$ cat src/rtl/serial_adder.sv
// Bit-serial N-bit adder: one full-adder stage reused LSB first, carry held in a register.
// Latency: start accepted at edge k -> done pulse after edge k+N (N+1 cycles start to done).
// Backpressure: start is taken only while busy is low; start during RUN is dropped, not queued.
module serial_adder #(
    parameter int N = 8
) (
    input  logic         clk,
    input  logic         rst,
    input  logic         start,
    input  logic [N-1:0] a_in,
    input  logic [N-1:0] b_in,
    input  logic         cin,
    output logic         busy,
    output logic         done,
    output logic [N-1:0] sum,
    output logic         cout
);

    localparam int CW = $clog2(N) + 1;

    typedef enum logic [1:0] {
        IDLE = 2'd0,
        RUN  = 2'd1,
        DONE = 2'd2
    } state_t;

    state_t         state;
    logic [N-1:0]   a_sh;
    logic [N-1:0]   b_sh;
    logic [N-1:0]   r_sh;
    logic           carry;
    logic [CW-1:0]  count;

    // y[1] is the carry, y[0] the sum bit of the current position.
    logic [1:0]     y;
    logic [N:0]     r_cat;

    assign y     = {1'b0, a_sh[0]} + {1'b0, b_sh[0]} + {1'b0, carry};
    assign r_cat = {y[0], r_sh};

    always_ff @(posedge clk or posedge rst) begin
        if (rst) begin
            state <= IDLE;
            a_sh  <= '0;
            b_sh  <= '0;
            r_sh  <= '0;
            carry <= 1'b0;
            count <= '0;
            busy  <= 1'b0;
            done  <= 1'b0;
            sum   <= '0;
            cout  <= 1'b0;
        end else begin
            case (state)
                IDLE, DONE: begin
                    done <= 1'b0;
                    if (start) begin
                        a_sh  <= a_in;
                        b_sh  <= b_in;
                        carry <= cin;
                        count <= '0;
                        busy  <= 1'b1;
                        state <= RUN;
                    end else begin
                        busy  <= 1'b0;
                        state <= IDLE;
                    end
                end
                RUN: begin
                    r_sh  <= r_cat[N:1];
                    carry <= y[1];
                    a_sh  <= a_sh >> 1;
                    b_sh  <= b_sh >> 1;
                    count <= count + CW'(1);
                    // Last bit: publish the fully shifted result together with the final carry.
                    if (count == CW'(N - 1)) begin
                        sum   <= r_cat[N:1];
                        cout  <= y[1];
                        busy  <= 1'b0;
                        done  <= 1'b1;
                        state <= DONE;
                    end
                end
                default: begin
                    busy  <= 1'b0;
                    done  <= 1'b0;
                    state <= IDLE;
                end
            endcase
        end
    end

endmodule

$ cat config.mk
export PLATFORM = asap7
export DESIGN_NAME = serial_adder
export DESIGN_NICKNAME = d
export VERILOG_FILES = /design/src/rtl/serial_adder.sv
export SDC_FILE = /design/constraint.sdc
export NUM_CORES = 1
export LEC_CHECK = 0
export BUFFER_PORTS_ARGS = -buffer_cell BUFx2_ASAP7_75t_R
export CORE_ASPECT_RATIO = 0.8
export CORE_MARGIN = 0.75
export CORE_UTILIZATION = 61
export CORNER = TC
export CTS_CLUSTER_DIAMETER = 5
export DETAILED_ROUTE_END_ITERATION = 10
export PLACE_DENSITY = 0.86
export SLEW_MARGIN = 20
export SYNTH_ARGS = -nofsm -noshare
export SYNTH_HDL_FRONTEND = slang
export SYNTH_SLANG_ARGS = --single-unit
export TNS_END_PERCENT = 30
$ cat constraint.sdc
# times in ps, capacitances in fF
create_clock -name clk -period 550 [get_ports clk]
set_input_delay 110 -clock clk [delete_from_list [all_inputs] [get_ports clk]]
set_output_delay 110 -clock clk [all_outputs]
set_load 1 [all_outputs]
==> flow_metrics.env, run 1 <==
export IMPL_clock_root_buffer="BUFx2"
export IMPL_intPower_w=0.000237
export IMPL_setup_viol=0
export IMPL_ys_seq_area_frac=0.575
export IMPL_timing_final_crit_share=0.717
export IMPL_vias=1757
export IMPL_clk_pin_slew_worst_paths_ps=32
export IMPL_core_area_um2=41.0
export IMPL_p_leak_nw=17.6
export IMPL_postRouteAntennaNets=0
export IMPL_place_ws_ps=222
export IMPL_track_usage=0.0895
export IMPL_cts_buffers=5
export IMPL_drt_pass1_iterations=3
export IMPL_critical_path_class="reg -> out"
export IMPL_final_nets=256
export IMPL_path_buf_inv=2
export IMPL_overflow=0
export IMPL_fin_crit_ps=394
export IMPL_worstPathRequired_ps=440
export IMPL_clk_latency_ps=53
export IMPL_n_antenna_cell=0
export IMPL_comb_power_share=0.427
export IMPL_power_frac_seq=0.442
export IMPL_ir_drop_mv=3.76
export IMPL_power_density_nw_per_um2=11900
export IMPL_yosysUniqueCellTypes=21
export IMPL_grt_first_pass_wirelength_um=718
export IMPL_wl_per_cell_um=1.51
export IMPL_cts_sinks=39
export IMPL_synth_top_cell_area_share=0.575
export IMPL_cts_resized=0
export IMPL_status="finished, final reports clean"
export IMPL_reg2reg_to="a_sh[0]"
export IMPL_dieArea_um2=64.0
export IMPL_cp_cell_sequence="INVx1, BUFx2"
export IMPL_cp_start_kind="flop"
export IMPL_rsz0062_at_grt="no"
export IMPL_fin_ws_ps=156
export IMPL_syn_to_final_growth_pct=20.1
export IMPL_start_util=0.627
export IMPL_cts_hold_buf=0
export IMPL_die_x_um=8.76
export IMPL_synth_area_um2=25.7
export IMPL_viasPerCell=6.34
export IMPL_fin_cells=277
export IMPL_relSlewSlack=0.569
export IMPL_die_h_um=7.31
export IMPL_max_freq_mhz=2540
export IMPL_grt_max_degree=37
export IMPL_synth_area_top_cells="DFFASRHQNx1, AO32x1, AOI21x1"
export IMPL_yosysTopAreaCell="DFFASRHQNx1"
export IMPL_hold_path_class="in -> async"
export IMPL_arrival_ps=284
export IMPL_cap_violations=0
export IMPL_place_area_um2=30.2
export IMPL_rows=21
export IMPL_p_sw_w=0.000132
export IMPL_endpoint_kind="primary output"
export IMPL_syn_inst=168
export IMPL_tightest_slew_ps=138
export IMPL_finalSetupTns_ps=0
export IMPL_final_cell_mix="DFFASRHQNx1, TIEHIx1, BUFx2"
export IMPL_place_hpwl_um=304
export IMPL_h_tree_depth=2
export IMPL_drc=0
export IMPL_worst_path_max_fanout=21
export IMPL_port_buffers=30
export IMPL_cts_tree="done"
export IMPL_slew_viol_final=0
export IMPL_first_global_vias=1635
export IMPL_ys_warn_count=1
export IMPL_drtIter0Drc=49
export IMPL_place_congestion=0.548
export IMPL_cts_path_max_buffers=2
export IMPL_max_stage_delay_ps=121
export IMPL_syn_area_per_cell_um2=0.153
export IMPL_power_frac_clock=0.131
export IMPL_report_final_hold_viol_count=0
export IMPL_rrSetupSlack_ps=225
export IMPL_crit_path_top_delay_cell="DFFASRHQNx1"
export IMPL_place_inst=270
export IMPL_cp_top_family="flip-flops"
export IMPL_swShare=0.358
export IMPL_ys_ff_latch=39
export IMPL_drive_gt1_frac=0.226
export IMPL_design_area_um2=30.9
export IMPL_r2r_start="state[0]"
export IMPL_ios=31
export IMPL_reg2reg_depth=4
export IMPL_cts_setup_buffers=0
export IMPL_clock_skew_ps=5.99
export IMPL_wl_um=417
-- layout make-up --
cell class                 count  area, µm²
tap                           42       1.22
multi-input combinational     84       8.59
fill                         213       10.1
tie                           39       1.71
timing repair buffer          31       2.27
inverter                      35       1.57
clock buffer                   7      0.744
sequential                    39       14.8
-- power groups by stage --
stage | clock network, W | logic, W | registers (W)
after floorplan | 0 | 0.000141 | 0.000158
after global placement | 0 | 0.000154 | 0.000165
after detailed placement | 0 | 0.000157 | 0.000166
after CTS | 0.0000487 | 0.000158 | 0.000163
after global routing | 0.0000511 | 0.000167 | 0.000166
final | 0.0000484 | 0.000157 | 0.000163
-- synth_stat cells, drive strengths merged --
cell type	instances
AND2	9
AND3	9
AND4	1
AO21	19
AO32	18
AOI21	15
BUF	9
DFFASRHQN	39
FA	1
INV	35
NAND2	3
NOR2	1
OA21	2
OAI21	1
OR2	2
OR3	1
OR4	1
TIEHI	1
XNOR2	1
-- metrics by stage --
stage	util	total power [W]	hold WS [ps]
2_1_floorplan	-	0.000299	58.8
3_3_place_gp	0.735	0.000319	61.9
3_5_place_dp	0.735	0.000323	62.0
4_1_cts	0.753	0.000369	53.5
5_1_grt	0.753	0.000385	51.3
6_report	0.753	0.000369	53.9
-- per-layer routing --
layer	up-vias	track usage	wire, µm
M7	-	0	0
M1	655	-	-
M5	2	0.0272	12
M3	135	0.175	208
M4	23	0.0323	48
M2	942	0.209	148
M6	0	0	0
-- cells by family (layout without fill, tap and decap cells) --
family / count (synthesis) / in the layout / share of synthesized area
other: 1 / 39 / 0.00170
and+or+nand+nor: 27 / 27 / 0.0930
adders and majority gates: 1 / 1 / 0.00794
buffers and inverters: 44 / 73 / 0.0896
AOI/OAI and AO/OA: 55 / 55 / 0.227
DFF: 39 / 39 / 0.575
xor gates and xnor gates: 1 / 1 / 0.00624
-- state kept, by name (all words and copies together), names as in the netlist --
name and count:
a_sh 8, b_sh 8, sum 8, r_sh 7
count 4, carry 1, cout 1, done 1
state 1
-- worst max path at each step --
stage	depth (start not counted)	start	to	slack (ps)
3_5_place_dp	2	state[0]	busy	222
2_1_floorplan	5	start	count[2]	317
3_3_place_gp	2	state[0]	busy	223
5_1_grt	2	state[0]	busy	142
4_1_cts	2	state[0]	busy	160
6_report	2	state[0]	busy	156
-- worst reg2reg max path: stages, from the launching register on --
cell	delay (ps)
DFFASRHQNx1	119
INVx1	76
AND2x2	58
AO32x1	38
AO21x1	18
Note: power is estimated with default switching activity, not from simulation.
==> inputs of run 2 (changes only) <==
ABC_AREA = 1   (was not set)
CORE_UTILIZATION = 57   (was 61)
PLACE_DENSITY = 0.81   (was 0.86)
clock period = 410 ps   (was 550 ps; I/O delays follow)
==> flow_metrics.env, run 2 <==
export IMPL_synth_top_cell_area_share=0.542
export IMPL_cts_resized=0
export IMPL_hold_depth=3
export IMPL_grtUsagem4=0.0257
export IMPL_cts_tree="done"
export IMPL_yosysUniqueCellTypes=25
export IMPL_final_nets=253
export IMPL_critical_path_class="reg -> reg"
export IMPL_swShare=0.442
export IMPL_synth_flop_cell="DFFASRHQNx1"
export IMPL_timing_final_crit_share=0.725
export IMPL_fin_crit_ps=297
export IMPL_place_hpwl_um=321
export IMPL_synth_most_common_cell="OAI21x1"
export IMPL_power_frac_seq=0.418
export IMPL_drc=0
export IMPL_start_util=0.595
export IMPL_fin_ws_ps=113
export IMPL_postRouteAntennaNets=0
export IMPL_cts_path_max_buffers=2
export IMPL_cp_start_kind="flop"
export IMPL_drive_gt1_frac=0.206
export IMPL_synth_comb_area_leader="compound AO/OA/AOI/OAI gates"
export IMPL_power_density_nw_per_um2=16000
export IMPL_reg_top3="a_sh x8, b_sh x8, sum x8"
export IMPL_ir_drop_mv=5.14
export IMPL_place_inst=269
export IMPL_synth_xor_area_share=0
export IMPL_place_ws_ps=116
export IMPL_final_cell_mix="OAI21x1, DFFASRHQNx1, TIEHIx1"
export IMPL_max_freq_mhz=3370
export IMPL_overflow=0
export IMPL_yosysTopAreaCell="DFFASRHQNx1"
export IMPL_p_leak_nw=18.8
export IMPL_rows=22
export IMPL_clk_latency_ps=54
export IMPL_synth_area_um2=27.3
export IMPL_die_h_um=7.69
export IMPL_ys_ff_latch=39
export IMPL_cap_violations=0
export IMPL_relSlewSlack=0.520
export IMPL_endpoint_kind="flop"
export IMPL_cts_hold_buf=0
export IMPL_port_buffers=30
export IMPL_h_tree_depth=2
export IMPL_clk_pin_slew_worst_paths_ps=38
export IMPL_async_flop_share=1.00
export IMPL_core_area_um2=45.9
export IMPL_arrival_ps=346
export IMPL_report_final_hold_viol_count=0
export IMPL_reg2reg_depth=4
export IMPL_intPower_w=0.000291
export IMPL_vias=1718
export IMPL_clock_skew_ps=6.33
export IMPL_cts_buffers=5
export IMPL_ios=31
export IMPL_clock_root_buffer="BUFx2"
export IMPL_n_antenna_cell=0
export IMPL_comb_power_share=0.449
export IMPL_syn_to_final_growth_pct=19.0
export IMPL_power_frac_clock=0.133
export IMPL_layout_commonest_cell="OAI21x1"
export IMPL_syn_area_per_cell_um2=0.167
export IMPL_drt_pass1_iterations=2
export IMPL_grt_max_degree=23
export IMPL_die_x_um=9.23
export IMPL_tightest_slew_ps=154
export IMPL_m2_usage=0.176
export IMPL_fin_cells=277
export IMPL_track_usage=0.0783
export IMPL_setup_viol=0
export IMPL_yosys_area_share_simple=0.0497
export IMPL_drtIter0Drc=34
export IMPL_p_sw_w=0.000230
export IMPL_status="finished, final reports clean"
export IMPL_synth_area_top_cells="DFFASRHQNx1, OAI21x1, AOI22x1"
export IMPL_first_global_vias=1630
export IMPL_syn_inst=163
export IMPL_cts_sinks=39
export IMPL_finalSetupTns_ps=0
export IMPL_grt_first_pass_wirelength_um=705
export IMPL_hold_path_class="in -> reg"
export IMPL_ys_warn_count=1
export IMPL_worstPathRequired_ps=459
export IMPL_dieArea_um2=71.0
export IMPL_place_congestion=0.532
export IMPL_cts_setup_buffers=0
export IMPL_grt_use_m3=0.153
export IMPL_ys_seq_area_frac=0.542
export IMPL_n_fill_cell=230
export IMPL_rsz0062_at_grt="no"
export IMPL_wl_um=419
export IMPL_wl_per_cell_um=1.51
export IMPL_synth_compound_area_frac=0.310
export IMPL_synth_fa_ha_area_frac=0.00748
export IMPL_worst_path_max_fanout=19
export IMPL_grt_busiest_layer="M2"
export IMPL_synth_commonest_cells="OAI21x1, DFFASRHQNx1, INVx1"
export IMPL_slew_viol_final=0
export IMPL_viasPerCell=6.20
==> run 2: cell types whose count changed after synthesis, moves of 8 or more <==
cell / delta
OAI21x1: +40
AO32x1: -18
AOI21x1: -15
AOI22x1: +15
AND3x1: -9
AO21x1: -9
AND2x2: -8
==> run 2: power groups by stage <==
stage	clock network [W]	logic, W	registers, W
3_5_place_dp	0	0.000235	0.000222
2_1_floorplan	0	0.000218	0.000214
6_report	0.0000690	0.000234	0.000218
5_1_grt	0.0000725	0.000249	0.000221
4_1_cts	0.0000691	0.000236	0.000218
3_3_place_gp	0	0.000230	0.000220
==> run 2: routing by layer <==
| layer | up-vias | wire (µm) |
|---|---|---|
| M6 | 0 | 0 |
| M1 | 636 | - |
| M3 | 92 | 218 |
| M5 | 0 | 17 |
| M4 | 27 | 33 |
| M7 | - | 0 |
| M2 | 963 | 148 |
==> run 2: kinds of logic (layout without fill, tap and decap cells) <==
kind of cell	count (synthesis)	in the layout
adder cells (fa/ha/maj)	1	1
other	1	39
buffers and inverters	40	72
flip-flops	39	39
AO/OA/AOI/OAI	71	71
AND/OR/NAND/NOR	11	11
==> run 2: area by class of cell <==
class                   instances  area [µm²]  area share
repair buffers                 31        2.27      0.0701
clock buffers                   7       0.744      0.0229
tie cells                      39        1.71      0.0526
flip-flops and latches         39        14.8       0.456
clock inverters                 1      0.0729     0.00225
multi-input cells              83        10.0       0.309
well taps                      44        1.28      0.0395
inverters                      33        1.57      0.0485
==> run 2: worst max-delay path, cell delays in order, from the launching register on <==
cell         delay, ps
DFFASRHQNx1        105
INVx6               19
NOR2x2              45
NAND3x1             95
OAI21x1             24
==> run 2: path summary, 6_finish.rpt <==
check | from | to | slack, ps
setup / recovery | done | count[3] | 113
hold / removal | b_in[2] | b_sh[2] | 40
setup reg to reg | done | count[3] | 113
hold reg to reg | b_sh[4] | b_sh[4] | 54
max in group asynchronous | rst | count[2] | 245
min in group asynchronous | rst | sum[7] | 56
==> run 2: stage by stage <==
stage               utilization  hold slack [ps]  power, W  instance area (µm²)
finish                    0.708             40.5  0.000521                 32.5
global route              0.708             36.8  0.000542                 32.5
CTS                       0.708             39.9  0.000522                 32.5
detailed placement        0.690             56.5  0.000457                 31.6
global placement          0.690             56.2  0.000450                 31.6
floorplan                     -             54.6  0.000432                 28.9
==> inputs of run 3 (changes only) <==
clock period = 290 ps   (was 410 ps; I/O delays follow)
==> flow_metrics.env, run 3 (same netlist as run 2, synthesis figures left out) <==
export IMPL_cts_resized=0
export IMPL_ir_drop_mv=7.67
export IMPL_place_inst=273
export IMPL_rows=22
export IMPL_h_tree_depth=2
export IMPL_wl_per_cell_um=1.52
export IMPL_clock_skew_ps=5.94
export IMPL_cp_start_kind="flop"
export IMPL_p_total_w=0.000761
export IMPL_clk_latency_ps=53
export IMPL_drc=0
export IMPL_rsz0062_at_grt="no"
export IMPL_start_util=0.595
export IMPL_cts_sinks=39
export IMPL_drtIter0Drc=38
export IMPL_fin_cells=281
export IMPL_core_area_um2=45.9
export IMPL_timing_final_crit_share=0.872
export IMPL_syn_to_final_growth_pct=20.8
export IMPL_place_congestion=0.551
export IMPL_place_hpwl_um=325
export IMPL_critical_path_class="reg -> out"
export IMPL_path_buf_inv=2
export IMPL_n_fill_cell=243
export IMPL_cts_path_max_buffers=2
export IMPL_track_usage=0.0803
export IMPL_tightest_slew_ps=130
export IMPL_drive_gt1_frac=0.219
export IMPL_dieArea_um2=71.0
export IMPL_arrival_ps=195
export IMPL_drt_pass1_iterations=2
export IMPL_grt_max_degree=40
export IMPL_final_cell_mix="OAI21x1, DFFASRHQNx1, TIEHIx1"
export IMPL_n_antenna_cell=0
export IMPL_viasPerCell=6.32
export IMPL_max_stage_delay_ps=81
export IMPL_endpoint_kind="primary output"
export IMPL_p_leak_nw=19.7
export IMPL_relSlewSlack=0.595
export IMPL_vias=1777
export IMPL_clock_root_buffer="BUFx2"
export IMPL_postRouteAntennaNets=0
export IMPL_cp_top_family="flip-flops"
export IMPL_report_final_hold_viol_count=0
export IMPL_layout_commonest_cell="OAI21x1"
export IMPL_worstPathRequired_ps=232
export IMPL_status="finished, final reports clean"
export IMPL_finalSetupTns_ps=0
export IMPL_final_nets=257
export IMPL_first_global_vias=1669
export IMPL_ios=31
export IMPL_reg_top3="a_sh x8, b_sh x8, sum x8"
export IMPL_grt_first_pass_wirelength_um=725
export IMPL_slew_viol_final=0
export IMPL_port_buffers=30
export IMPL_max_freq_mhz=3960
export IMPL_setup_viol=0
export IMPL_fin_crit_ps=253
export IMPL_cap_violations=0
export IMPL_worst_path_max_fanout=9
export IMPL_cts_buffers=5
export IMPL_clk_pin_slew_worst_paths_ps=36
export IMPL_place_ws_ps=47.5
export IMPL_die_x_um=9.23
export IMPL_cts_setup_buffers=0
export IMPL_overflow=0
export IMPL_wl_um=428
export IMPL_fin_ws_ps=37.2
export IMPL_hold_path_class="in -> reg"
export IMPL_power_density_nw_per_um2=23100
export IMPL_cts_tree="done"
export IMPL_cts_hold_buf=0
export IMPL_cp_cell_sequence="INVx2, BUFx2"
export IMPL_die_h_um=7.69
export IMPL_crit_path_top_delay_cell="DFFASRHQNx1"
## run 3: cell count changes in the layout (fill, tap and decap cells not counted)
| cell | delta |
|---|---|
| BUFx10 | +2 |
| BUFx3 | +4 |
| BUFx8 | -1 |
| INVx3 | -1 |
## run 3: stage by stage
stage	cell area (µm²)	util	hold slack, ps
after CTS	33.0	0.719	17.2
after global routing	33.0	0.719	15.4
after global placement	32.0	0.697	56.3
final	33.0	0.719	18.1
after floorplan	28.9	-	54.6
after detailed placement	32.0	0.697	56.7
## run 3: worst paths after layout
path	from	endpoint	slack [ps]	cells after the start
max reg2reg	state[0]	sum[4]	42	5
min reg2reg	b_sh[3]	b_sh[3]	54	1
min in group asynchronous	rst	b_sh[0]	37	3
min	b_in[2]	b_sh[2]	18	3
max	state[0]	busy	37	2
max in group asynchronous	rst	a_sh[7]	217	3
## run 3: layout make-up
| cell class | instances | area, µm² | area share |
|---|---|---|---|
| multi-input combinational | 83 | 10.0 | 0.304 |
| inverter | 33 | 1.57 | 0.0478 |
| timing repair buffer | 35 | 2.62 | 0.0796 |
| sequential | 39 | 14.8 | 0.448 |
| clock buffer | 8 | 0.977 | 0.0296 |
| tap | 44 | 1.28 | 0.0389 |
| tie | 39 | 1.71 | 0.0517 |
## run 3: worst register-to-register path: stages (launching register included)
cell and delay, ps:
DFFASRHQNx1 78, INVx2 29, NAND2x2 58, BUFx3 41
OAI21x1 13, OAI21x1 12
## run 3: power by group
part           switching (W)  internal [W]
logic               0.000217      0.000126
registers          0.0000592      0.000247
clock network      0.0000505     0.0000607
## run 3: layer usage
layer / global-route usage / wire [µm] / vias to the layer above
M5: 0.0249 / 14 / 0
M2: 0.175 / 151 / 1008
M3: 0.163 / 226 / 101
M4: 0.0297 / 36 / 24
M7: 0 / 0 / -
M1: - / - / 644
M6: 0 / 0 / 0
